$ cat src/rtl/fwd_pkg.sv
// Shared definitions for the EX-stage operand forwarding controller.
//   - Forwarding mux select codes for the EX-stage 4:1 operand muxes
//   - XZR register index (never forwarded, never a hazard source)
//   - slot_t: per-stage destination tracking record
package fwd_pkg;

  localparam logic [1:0] FWD_RF    = 2'b00;  // register file read
  localparam logic [1:0] FWD_EXMEM = 2'b01;  // EX/MEM ALU result
  localparam logic [1:0] FWD_MEMWB = 2'b10;  // MEM/WB write-back value
  localparam logic [1:0] FWD_IMM   = 2'b11;  // immediate (operand B only)

  localparam int SLOT_RD_W = 5;
  localparam int XZR_IDX   = 31;

  typedef struct packed {
    logic                 valid;
    logic [SLOT_RD_W-1:0] rd;
    logic                 reg_write;
    logic                 mem_read;
  } slot_t;

endpackage

$ cat src/rtl/hazard_slot.sv
// One pipeline-stage tracking slot for the forwarding controller.
// Ports:
//   clk   - system clock
//   reset - synchronous active-high reset, clears the slot to a bubble
//   d     - record entering this stage
//   q     - record currently held by this stage
module hazard_slot
  import fwd_pkg::*;
(
  input  logic  clk,
  input  logic  reset,
  input  slot_t d,
  output slot_t q
);

  always_ff @(posedge clk) begin
    if (reset) begin
      q <= '0;
    end else begin
      q <= d;
    end
  end

endmodule

$ cat src/rtl/operand_forward_ctrl.sv
// Forwarding and load-use hazard controller for the EX-stage operand muxes.
// Tracks destination registers of the instructions in EX, MEM and WB, emits
// registered forwarding selects for the instruction entering EX, and stalls
// IF/ID for one cycle on a load-use dependency.
// Ports:
//   clk, reset            - clock, synchronous active-high reset
//   id_valid              - ID holds a real instruction
//   id_rn, id_rm, id_rd   - ID source A, source B, destination registers
//   id_uses_rn/rm         - instruction reads operand A / B
//   id_use_imm            - operand B is the immediate
//   id_reg_write          - instruction writes rd
//   id_mem_read           - instruction is a load
//   flush                 - taken branch, kill the ID instruction
//   stall                 - combinational hold for PC and IF/ID
//   fwd_a_sel, fwd_b_sel  - registered EX operand mux selects
//   stall_count           - saturating count of stall cycles
module operand_forward_ctrl
  import fwd_pkg::*;
#(
  parameter int REG_W = 5,
  parameter int CNT_W = 16
) (
  input  logic             clk,
  input  logic             reset,
  input  logic             id_valid,
  input  logic [REG_W-1:0] id_rn,
  input  logic [REG_W-1:0] id_rm,
  input  logic [REG_W-1:0] id_rd,
  input  logic             id_uses_rn,
  input  logic             id_uses_rm,
  input  logic             id_use_imm,
  input  logic             id_reg_write,
  input  logic             id_mem_read,
  input  logic             flush,
  output logic             stall,
  output logic [1:0]       fwd_a_sel,
  output logic [1:0]       fwd_b_sel,
  output logic [CNT_W-1:0] stall_count
);

  localparam logic [REG_W-1:0] XZR = REG_W'(XZR_IDX);

  // A slot forwards register r when it will write r; XZR is hard-wired zero.
  function automatic logic slot_hits(input slot_t s, input logic [REG_W-1:0] r);
    return s.valid && s.reg_write && (REG_W'(s.rd) == r) && (r != XZR);
  endfunction

  function automatic logic [CNT_W-1:0] sat_inc(input logic [CNT_W-1:0] c);
    return (&c) ? c : c + CNT_W'(1);
  endfunction

  // Youngest producer wins: the EX slot is next cycle's EX/MEM register.
  function automatic logic [1:0] pick_src(input slot_t ex, input slot_t mem,
                                          input logic [REG_W-1:0] r);
    if (slot_hits(ex, r)) begin
      return FWD_EXMEM;
    end else if (slot_hits(mem, r)) begin
      return FWD_MEMWB;
    end
    return FWD_RF;
  endfunction

  slot_t      id_entry;
  slot_t      slot_q [3];  // [0]=EX, [1]=MEM, [2]=WB
  logic       ld_in_ex;
  logic       dep_rn;
  logic       dep_rm;
  logic       bubble;
  logic [1:0] a_sel_nxt;
  logic [1:0] b_sel_nxt;
  logic [1:0] fwd_a_sel_p0;
  logic [1:0] fwd_b_sel_p0;
  logic [CNT_W-1:0] stall_count_p0;

  // Load-use detection against the EX slot only; after one bubble the load
  // has moved to MEM and ordinary MEM/WB forwarding covers the dependency.
  always_comb begin
    ld_in_ex = slot_q[0].valid && slot_q[0].mem_read && slot_q[0].reg_write &&
               (REG_W'(slot_q[0].rd) != XZR);
    dep_rn   = id_uses_rn && (id_rn == REG_W'(slot_q[0].rd));
    dep_rm   = id_uses_rm && !id_use_imm && (id_rm == REG_W'(slot_q[0].rd));
    stall    = id_valid && !flush && ld_in_ex && (dep_rn || dep_rm);
  end

  always_comb begin
    bubble    = stall || flush || !id_valid;
    id_entry  = '0;
    a_sel_nxt = FWD_RF;
    b_sel_nxt = FWD_RF;
    if (!bubble) begin
      id_entry.valid     = 1'b1;
      id_entry.rd        = SLOT_RD_W'(id_rd);
      id_entry.reg_write = id_reg_write;
      id_entry.mem_read  = id_mem_read;
      if (id_uses_rn) begin
        a_sel_nxt = pick_src(slot_q[0], slot_q[1], id_rn);
      end
      if (id_use_imm) begin
        b_sel_nxt = FWD_IMM;
      end else if (id_uses_rm) begin
        b_sel_nxt = pick_src(slot_q[0], slot_q[1], id_rm);
      end
    end
  end

  // ID -> EX -> MEM -> WB tracking chain
  for (genvar i = 0; i < 3; i++) begin : g_slot
    if (i == 0) begin : g_head
      hazard_slot u_slot (.clk(clk), .reset(reset), .d(id_entry),    .q(slot_q[i]));
    end else begin : g_tail
      hazard_slot u_slot (.clk(clk), .reset(reset), .d(slot_q[i-1]), .q(slot_q[i]));
    end
  end

  // ID/EX boundary: selects for the instruction now entering EX
  always_ff @(posedge clk) begin
    if (reset) begin
      fwd_a_sel_p0   <= FWD_RF;
      fwd_b_sel_p0   <= FWD_RF;
      stall_count_p0 <= '0;
    end else begin
      fwd_a_sel_p0 <= a_sel_nxt;
      fwd_b_sel_p0 <= b_sel_nxt;
      if (stall) begin
        stall_count_p0 <= sat_inc(stall_count_p0);
      end
    end
  end

  assign fwd_a_sel   = fwd_a_sel_p0;
  assign fwd_b_sel   = fwd_b_sel_p0;
  assign stall_count = stall_count_p0;

endmodule

$ cat config.mk
export PLATFORM = asap7
export DESIGN_NAME = operand_forward_ctrl
export DESIGN_NICKNAME = d
export VERILOG_FILES = /design/src/rtl/fwd_pkg.sv /design/src/rtl/hazard_slot.sv /design/src/rtl/operand_forward_ctrl.sv
export SDC_FILE = /design/constraint.sdc
export NUM_CORES = 1
export LEC_CHECK = 0
export ABC_CLOCK_PERIOD_IN_PS = 670
export BUFFER_PORTS_ARGS = -buffer_cell BUFx2_ASAP7_75t_R
export CORE_MARGIN = 1.2
export CORE_UTILIZATION = 59
export CORNER = BC
export DETAILED_ROUTE_END_ITERATION = 6
export MAX_ROUTING_LAYER = M5
export PLACE_DENSITY = 0.86
export SETUP_SLACK_MARGIN = 15.0
export SYNTH_ARGS = -nofsm -noshare
export SYNTH_HDL_FRONTEND = slang
export SYNTH_SLANG_ARGS = --single-unit
$ cat constraint.sdc
# times in ps, capacitances in fF
create_clock -name clk -period 670 [get_ports clk]
set_input_delay 100.5 -clock clk [delete_from_list [all_inputs] [get_ports clk]]
set_output_delay 100.5 -clock clk [all_outputs]
set_load 1 [all_outputs]
Word level (Yosys, flattened, before mapping) --
Index checks and enable logic that the tools add are counted.
Word-level totals: flip-flop bits (word level) 35
Operators by class: $add $sub $neg 1, equal/unequal tests 9, muxes and demuxes 17, bitwise logic cells 3, reduce and logical (&&, ||, !) cells 30
Operators with widths (count):
- 5-bit == test | 6
- 1-bit logical AND | 19
- 16-bit by 1-bit adder with 16-bit output, second input constant | 1
- 16-bit AND reduction | 1
- 5-bit != test, second input constant | 3
- 2-bit two-way mux | 6
- 1-bit two-way mux | 10
- 8-bit two-way mux | 1
- 5-bit OR reduction | 1
- 4-bit OR reduction | 1
- 1-bit zero test | 3
- 1-bit logical OR | 3
- 1-bit inverter | 3
- 2-bit AND reduction | 1
- 2-bit OR reduction | 1

Logic depth before layout (Yosys ltp) --
Gate-level depths: netlist of the first run.
word-level depth 11, gate-level depth with buffers 8

By module --
Synthesis of the first run repeated with hierarchy kept, for this count alone.
Second synthesis, totals: cell total of the unflattened synthesis 244, area, all modules 31.682 sq um
Modules (own cells, without submodules):
- operand_forward_ctrl | times used 1, cells an instance 194, area an instance 24.742 sq um, seq. area each 5.832 sq um
- hazard_slot | times used 2, cells an instance 25, area an instance 3.470 sq um, seq. area each 2.333 sq um

Worst setup path before layout of the first run --
No wires, ideal clock.
path kind input -> output, start in id_rn[4], end out stall, arrival time 217.5 ps, required time 569.5 ps, setup slack 352.0 ps, stages on the path 6, path buffers 1, cells stage by stage XOR2x2 -> AND5x1 -> AO32x1 -> BUFx6f -> NAND2x2 -> INVx1
Between the ends: longest elaborated chain between the ends 4
RTL lines:
- start, declared | line operand_forward_ctrl.sv:26 | input logic [REG_W-1:0] id_rn,
- 5-bit == test | line operand_forward_ctrl.sv:80 | dep_rn = id_uses_rn && (id_rn == REG_W'(slot_q[0].rd));
- 1-bit logical AND | line operand_forward_ctrl.sv:80
- 1-bit logical OR | line operand_forward_ctrl.sv:82 | stall = id_valid && !flush && ld_in_ex && (dep_rn || dep_rm);
- 1-bit logical AND | line operand_forward_ctrl.sv:82
- end, declared | line operand_forward_ctrl.sv:35 | output logic stall,
No other way between the ends.

Final worst setup path of the first run --
Same ends and word-level chain as after synthesis.

==> results of run 1 <==
[synthesized netlist by cell type]
cell and count:
AND2x2 11, AND2x4 3, AND3x1 7, AND3x4 1
AND4x1 5, AND4x2 4, AND5x1 6, AO21x2 1
AO32x1 1, AOI211x1 1, AOI21x1 3, AOI22x1 1
BUFx2 2, BUFx3 1, BUFx6f 2, DFFHQNx1 35
INVx1 28, NAND2x1 4, NAND2x2 1, NOR2x1 14
NOR3x1 2, OA211x2 3, OA21x2 5, OAI21x1 5
OR2x2 5, OR3x1 1, OR3x2 1, OR4x2 3
OR5x1 4, XNOR2x1 3, XNOR2x2 3, XOR2x2 20
[final cells by class]
| class | instances | area share (%) |
|---|---|---|
| Clock buffer | 6 | 2.60 |
| Clock inverter | 2 | 0.473 |
| Inverter | 28 | 3.97 |
| Multi-Input combinational cell | 118 | 45.1 |
| Sequential cell | 35 | 33.1 |
| Tap cell | 46 | 4.35 |
| Timing Repair Buffer | 44 | 10.4 |
[sequential cells by signal, summed over array words and instances (netlist names)]
| signal | count |
|---|---|
| stall_count | 16 |
| fwd_b_sel | 2 |
| g_slot.g_head.u_slot.q | 8 |
| fwd_a_sel | 2 |
| g_slot.g_tail.u_slot.q | 7 |
[path summary, 6_finish.rpt]
| check | startpoint | to | cells after the start |
|---|---|---|---|
| worst min register to register | g_slot[0].g_head.u_slot.q[7] | g_slot[1].g_tail.u_slot.q[7] | 1 |
| worst max register to register | g_slot[0].g_head.u_slot.q[6] | fwd_a_sel[0] | 6 |
| worst min-delay path | g_slot[0].g_head.u_slot.q[7] | g_slot[1].g_tail.u_slot.q[7] | 1 |
| worst max-delay path | id_rn[4] | stall | 7 |
[cells by family (layout without fill, tap and decap cells)]
kind of cell | after synthesis | in the layout
buffers and inverters | 33 | 80
XOR/XNOR | 26 | 26
flip-flops | 35 | 35
AND/OR/NAND/NOR | 72 | 72
AO/OA/AOI/OAI | 20 | 20
[metal layers]
metal,wire (um),vias to the layer above,share of wire [%],GRT usage [%]
M5,30,0,7.4,3.29
M6,0,0,0,-
M2,172,834,42,15.0
M3,172,85,42,11.1
M4,31,31,7.6,3.11
M1,-,703,-,-
M7,0,-,0,-
[metrics by stage]
stage | hold WS (ps) | util (%) | setup slack, ps
6_report | 36.2 | 76.0 | 310
5_1_grt | 38.0 | 76.0 | 303
2_1_floorplan | 35.3 | - | 352
3_3_place_gp | 36.3 | 73.7 | 311
4_1_cts | 36.3 | 76.0 | 310
3_5_place_dp | 36.6 | 73.7 | 310
[worst max-delay path: stages]
cell	delay (ps)
BUFx2	14
XOR2x2	25
AND5x1	38
AO32x1	43
NAND2x2	14
INVx1	8
BUFx2	14
[power groups by stage]
stage | Clock [uW] | Combinational, uW | Sequential [uW]
finish | 60.8 | 13.7 | 80.1
global route | 63.2 | 14.3 | 80.2
CTS | 61.5 | 13.7 | 80.1
detailed placement | 0 | 13.6 | 83.3
global placement | 0 | 13.6 | 83.3
floorplan | 0 | 9.15 | 83.1
==> impl_metrics.env, run 1 <==
export IMPL_synth_compound_area_share_pct=9.01
export IMPL_synth_xor_area_share_pct=16.3
export IMPL_area_growth_pct=19.2
export IMPL_power_frac_seq_pct=51.8
export IMPL_grtUsageTotal_pct=8.58
export IMPL_root_buffer="BUFx2"
export IMPL_rsz0062_at_grt="no"
export IMPL_worst_pin_slew_ps=70.2
export IMPL_placed_cells=271
export IMPL_drc=0
export IMPL_clk_pin_slew_ps=26
export IMPL_hold_viol=0
export IMPL_intPower_uw=119
export IMPL_crit_type="in -> out"
export IMPL_finalClockSkew_ps=3.70
export IMPL_nets=256
export IMPL_seq_area_frac_synth_pct=39.4
export IMPL_yosys_warnings=1
export IMPL_initial_core_util_pct=63.8
export IMPL_peakVddDrop_mv=1.90
export IMPL_clockPowerShare_pct=39.3
export IMPL_postCtsSetupBuffers=0
export IMPL_final_common_cell="BUFx2"
export IMPL_diodes=0
export IMPL_hold_buffers=0
export IMPL_placeableCoreArea_um2=40.6
export IMPL_numCtsBuffers=5
export IMPL_place_congestion=0.546
export IMPL_final_cell_area_um2=30.9
export IMPL_power_density_nw_per_um2=5010
export IMPL_ys_top_cells_by_area="DFFHQNx1 (39%), XOR2x2 (12%), INVx1 (4.7%)"
export IMPL_syn_area_per_cell_um2=0.139
export IMPL_cap_violations=0
export IMPL_fin_setup_tns_ps=0
export IMPL_cts_resized=0
export IMPL_first_pass_iters=2
export IMPL_synth_comb_area_leader="simple AND/OR/NAND/NOR gates"
export IMPL_n_fill_cell=201
export IMPL_syn_nets=210
export IMPL_drive_above_1_share_pct=48.5
export IMPL_yosys_area_share_simple_pct=28.5
export IMPL_die_x_um=9.02
export IMPL_p_sw_uw=35.6
export IMPL_via_count=1653
export IMPL_grt_pass1_vias=1584
export IMPL_synthCells=186
export IMPL_worstPathRequired_ps=570
export IMPL_synth_largest_area_cell="DFFHQNx1"
export IMPL_routed_wl_um=406
export IMPL_cp_arrival_ps=260
export IMPL_fp_row_count=23
export IMPL_viasPerCell=5.92
export IMPL_multi_input_area_um2=13.9
export IMPL_synth_cell_types=32
export IMPL_ys_ff_latch=35
export IMPL_hold_path_class="reg -> reg"
export IMPL_cts_tree="done"
export IMPL_period_minus_slack_ps=360
export IMPL_most_common_layout_cells="BUFx2 (49), DFFHQNx1 (35), INVx1 (28)"
export IMPL_combinationalPowerShare_pct=8.8
export IMPL_maxSlewViolCount=0
export IMPL_ios=45
export IMPL_dpl_cell_area_um2=29.9
export IMPL_final_cells=279
export IMPL_start_kind="input port"
export IMPL_overflow=0
export IMPL_reg2reg_slack_ps=411
export IMPL_cts_sinks=35
export IMPL_wl_per_cell_um=1.46
export IMPL_swShare_pct=23.0
export IMPL_synth_top_cell_area_share_pct=39.4
export IMPL_regArea_um2=10.2
export IMPL_portBuffers=44
export IMPL_dieArea_um2=81.4
export IMPL_p_leak_uw=0.0198
export IMPL_setup_viol=0
export IMPL_total_power_uw=155
export IMPL_fmax_mhz=2770
export IMPL_cts_path_max_buffers=2
export IMPL_crit_fanout=7
export IMPL_drtAntennaViolNets=0
export IMPL_worstSetupEndpointType="output port"
export IMPL_status="complete, no violations"
export IMPL_synth_area_um2=25.9
export IMPL_synthAdderAreaFrac_pct=0
export IMPL_period_share_pct=53.8
export IMPL_drtIter0Drc=19
export IMPL_slew_limit_headroom_pct=78.1
export IMPL_insertion_delay_ps=39
export IMPL_die_y_um=9.02
export IMPL_dp_hpwl_um=337
export IMPL_grt_pass1_wl_um=676
export IMPL_grt_start_max_net_pins=15
export IMPL_htreeDepth=2
No activity file was read; power rests on OpenSTA's default activity.
==> run 2: changes to the inputs <==
Settings changed: ABC_CLOCK_PERIOD_IN_PS 670 to 305, CORE_UTILIZATION 59 to 49, PLACE_DENSITY 0.86 to 0.77.
Clock period 670 ps to 305 ps, I/O delays scaled along.
==> impl_metrics.env, run 2 (same netlist as run 1, synthesis figures left out) <==
export IMPL_first_pass_iters=3
export IMPL_n_fill_cell=295
export IMPL_finalClockSkew_ps=2.90
export IMPL_critPathMaxStageDelay_ps=52
export IMPL_final_core_util_pct=62.8
export IMPL_clk_pin_slew_ps=26
export IMPL_cp_num_cells=6
export IMPL_postCtsSetupBuffers=0
export IMPL_die_x_um=9.67
export IMPL_peakVddDrop_mv=3.13
export IMPL_routed_wl_um=431
export IMPL_period_share_pct=91.5
export IMPL_drtAntennaViolNets=0
export IMPL_slew_limit_headroom_pct=82.9
export IMPL_via_count=1647
export IMPL_endpoint="stall"
export IMPL_worstPathRequired_ps=259
export IMPL_place_congestion=0.559
export IMPL_viasPerCell=5.76
export IMPL_final_common_cell="BUFx2"
export IMPL_rsz0062_at_grt="no"
export IMPL_cts_tree="done"
export IMPL_maxSlewViolCount=0
export IMPL_final_cell_area_um2=31.7
export IMPL_fp_row_count=26
export IMPL_most_common_layout_cells="BUFx2 (49), DFFHQNx1 (35), INVx1 (28)"
export IMPL_hold_path_class="in -> reg"
export IMPL_path_buf_inv=2
export IMPL_largest_register_ffs=16
export IMPL_period_minus_slack_ps=279
export IMPL_root_buffer="BUFx2"
export IMPL_cap_violations=0
export IMPL_numCtsBuffers=5
export IMPL_crit_slowest_cell="DFFHQNx1"
export IMPL_crit_path_start="g_slot[0].g_head.u_slot.q[6]"
export IMPL_dieArea_um2=93.5
export IMPL_regArea_um2=10.2
export IMPL_diodes=0
export IMPL_fin_setup_tns_ps=0
export IMPL_setup_viol=0
export IMPL_grt_pass1_vias=1658
export IMPL_overflow=0
export IMPL_hold_viol=0
export IMPL_portBuffers=44
export IMPL_dp_hpwl_um=358
export IMPL_drtIter0Drc=20
export IMPL_status="complete, no violations"
export IMPL_cp_arrival_ps=233
export IMPL_multi_input_area_um2=13.9
export IMPL_crit_fanout=7
export IMPL_min_path_cells=2
export IMPL_die_y_um=9.67
export IMPL_cts_path_max_buffers=2
export IMPL_worst_pin_slew_ps=54.7
export IMPL_drive_above_1_share_pct=49.1
export IMPL_wl_per_cell_um=1.51
export IMPL_initial_core_util_pct=51.3
export IMPL_cts_sinks=35
export IMPL_nets=257
export IMPL_power_density_nw_per_um2=12700
export IMPL_insertion_delay_ps=38
export IMPL_placeableCoreArea_um2=50.4
export IMPL_reg2reg_from="g_slot[0].g_head.u_slot.q[4]"
export IMPL_reg2reg_slack_ps=54
export IMPL_grtUsageTotal_pct=7.64
export IMPL_worstSetupEndpointType="output port"
export IMPL_r2r_end="fwd_a_sel[0]"
export IMPL_htreeDepth=2
export IMPL_crit_path_cell_trace="XOR2x2 > AND5x1 > AO32x2 > NAND2x2 > INVx1 > BUFx2"
export IMPL_area_growth_pct=22.3
export IMPL_ios=45
export IMPL_crit_type="reg -> out"
export IMPL_dpl_cell_area_um2=30.2
export IMPL_cp_top_family="flip-flops"
export IMPL_p_leak_uw=0.0205
export IMPL_start_kind="register"
export IMPL_reg2reg_depth=6
export IMPL_grt_start_max_net_pins=14
export IMPL_fmax_mhz=3590
export IMPL_grt_pass1_wl_um=693
export IMPL_drc=0
run 2: cell types whose count changed in the layout (fill, tap and decap cells not counted), sizes merged:
cell,change
BUF,+3
INV,-2
run 2: per-layer routing:
| metal | track usage (%) | wire length, um | vias to the layer above |
|---|---|---|---|
| M7 | - | 0 | - |
| M6 | - | 0 | 0 |
| M5 | 3.42 | 34 | 0 |
| M4 | 1.80 | 28 | 26 |
| M3 | 10.4 | 180 | 71 |
| M2 | 13.2 | 187 | 845 |
| M1 | - | - | 705 |
run 2: worst min path at each step:
stage	slack [ps]	endpoint	from
6_report	17	g_slot[0].g_head.u_slot.q[1]	id_reg_write
5_1_grt	14	g_slot[0].g_head.u_slot.q[1]	id_reg_write
4_1_cts	16	g_slot[0].g_head.u_slot.q[1]	id_reg_write
3_5_place_dp	37	g_slot[1].g_tail.u_slot.q[7]	g_slot[0].g_head.u_slot.q[7]
3_3_place_gp	36	stall_count[15]	stall_count[15]
2_1_floorplan	35	stall_count[15]	stall_count[15]
run 2: where the power goes:
| part | leakage [uW] | internal [uW] | switching [uW] |
|---|---|---|---|
| Clock | 0.00136 | 131 | 63.9 |
| Combinational | 0.0134 | 18.3 | 12.3 |
| Sequential | 0.00576 | 174 | 1.96 |
| Total | 0.0205 | 323 | 78.1 |
run 2: what timing repair did:
item | in CTS | in global routing
gates resized for setup | 0 | 1
hold buffers | 0 | 0
setup endpoints to repair | 0 | 1
run 2: area by class of cell:
class / instances / share of cell area (%)
clock buffer: 8 / 4.65
inverter: 28 / 3.87
multi-input combinational: 118 / 44.0
sequential: 35 / 32.2
tap: 52 / 4.79
timing repair buffer: 45 / 10.4
run 2: metrics by stage:
stage / power [uW] / cells / setup WS (ps) / hold slack [ps]
global route: 410 / 286 / 17.8 / 14.3
detailed placement: 214 / 278 / 41.3 / 37.1
global placement: 213 / 278 / 42.8 / 36.4
floorplan: 203 / 186 / 80.2 / 35.3
finish: 402 / 286 / 26.1 / 17.1
CTS: 403 / 286 / 17.3 / 15.7
==> run 3: changes to the inputs <==
Settings changed: CORE_UTILIZATION 49 to 45, PLACE_DENSITY 0.77 to 0.72.
==> impl_metrics.env, run 3 (same netlist as run 1, synthesis figures left out) <==
export IMPL_area_growth_pct=19.8
export IMPL_crit_path_start="g_slot[0].g_head.u_slot.q[6]"
export IMPL_cts_path_max_buffers=2
export IMPL_drtIter0Drc=35
export IMPL_viasPerCell=5.78
export IMPL_peakVddDrop_mv=2.35
export IMPL_insertion_delay_ps=39
export IMPL_reg2reg_from="g_slot[0].g_head.u_slot.q[6]"
export IMPL_crit_fanout=7
export IMPL_status="complete, no violations"
export IMPL_die_y_um=9.98
export IMPL_cts_sinks=35
export IMPL_portBuffers=44
export IMPL_hold_buffers=0
export IMPL_wl_per_cell_um=1.50
export IMPL_placed_cells=280
export IMPL_fmax_mhz=3570
export IMPL_cp_arrival_ps=235
export IMPL_initial_core_util_pct=47.3
export IMPL_crit_type="reg -> out"
export IMPL_hold_viol=0
export IMPL_drive_above_1_share_pct=49.1
export IMPL_dp_hpwl_um=361
export IMPL_finalClockSkew_ps=3.76
export IMPL_dieArea_um2=99.7
export IMPL_numCtsBuffers=5
export IMPL_final_cell_area_um2=31.0
export IMPL_most_common_layout_cells="BUFx2 (49), DFFHQNx1 (35), INVx1 (28)"
export IMPL_routed_wl_um=433
export IMPL_hold_slack_ps=16.2
export IMPL_overflow=0
export IMPL_via_count=1664
export IMPL_dpl_cell_area_um2=30.2
export IMPL_clk_pin_slew_ps=27
export IMPL_fin_setup_tns_ps=0
export IMPL_drtAntennaViolNets=0
export IMPL_grtUsageTotal_pct=7.12
export IMPL_slew_limit_headroom_pct=82.6
export IMPL_die_x_um=9.98
export IMPL_rsz0062_at_grt="no"
export IMPL_diodes=0
export IMPL_ios=45
export IMPL_cts_tree="done"
export IMPL_worst_pin_slew_ps=55.6
export IMPL_fp_row_count=27
export IMPL_worstHoldStart="id_mem_read"
export IMPL_htreeDepth=2
export IMPL_final_common_cell="BUFx2"
export IMPL_place_congestion=0.554
export IMPL_start_kind="register"
export IMPL_wl_m4_um=23
export IMPL_nets=257
export IMPL_hold_path_class="in -> reg"
export IMPL_setup_viol=0
export IMPL_grt_pass1_vias=1623
export IMPL_p_leak_uw=0.0197
export IMPL_period_minus_slack_ps=280
export IMPL_worstSetupEndpointType="output port"
export IMPL_cap_violations=0
export IMPL_first_pass_iters=3
export IMPL_period_share_pct=92.0
export IMPL_finalWorstSetupSlack_ps=24.5
export IMPL_final_cells=288
export IMPL_power_density_nw_per_um2=10300
export IMPL_largest_register_ffs=16
export IMPL_drc=0
export IMPL_drt_m2_wl_um=196
export IMPL_maxSlewViolCount=0
export IMPL_place_ws_ps=39.7
export IMPL_grt_start_max_net_pins=14
export IMPL_worstPathRequired_ps=259
export IMPL_root_buffer="BUFx2"
export IMPL_dr_wl_m3_um=180
export IMPL_grt_pass1_wl_um=701
export IMPL_placeableCoreArea_um2=54.7
==> run 3: path summary, 6_finish.rpt <==
path / end / slack, ps / depth (start not counted)
setup / recovery: stall / 25 / 6
hold / removal: g_slot[0].g_head.u_slot.q[0] / 16 / 2
setup reg to reg: fwd_a_sel[0] / 52 / 6
hold reg to reg: g_slot[1].g_tail.u_slot.q[7] / 37 / 1
==> run 3: cell type report <==
type	instances	area, um2
clock buffers	6	0.598
well taps	54	1.57
fillers	319	23.7
clock inverters	2	0.175
inverters	28	1.22
repair buffers	45	3.30
flip-flops and latches	35	10.2
multi-input cells	118	13.9
==> run 3: metrics by stage <==
| stage | power, uW | util, % |
|---|---|---|
| 2_1_floorplan | 203 | - |
| 3_3_place_gp | 213 | 55.2 |
| 4_1_cts | 321 | 56.6 |
| 5_1_grt | 326 | 56.7 |
| 3_5_place_dp | 214 | 55.2 |
| 6_report | 319 | 56.7 |
==> run 3: where the power goes <==
part / internal (uW) / switching (uW) / leakage (uW) / total, uW
sequential: 174 / 1.93 / 0.00576 / 176
combinational: 18.3 / 12.4 / 0.0134 / 30.7
clock: 49.0 / 63.3 / 0.000576 / 112
==> run 3: worst max-delay path, cell delays in order, from the launching register on <==
cell      delay, ps
DFFHQNx1         53
XOR2x2           29
AND5x1           38
AO32x2           39
NAND2x2          12
INVx1             9
BUFx2            14
==> run 3: per-layer routing <==
layer | vias to the layer above | GRT usage [%] | part of all wire, %
M7 | - | - | 0
M6 | 0 | - | 0
M5 | 0 | 3.01 | 7.4
M4 | 25 | 1.92 | 5.3
M3 | 69 | 9.53 | 42
M2 | 864 | 12.5 | 45
M1 | 706 | - | -
==> run 3: what timing repair did <==
action | in CTS | in global routing
endpoints found under the setup margin | 0 | 1
setup buffers | 0 | 0
endpoints found under the hold margin | 0 | 0
resized for setup | 0 | 1
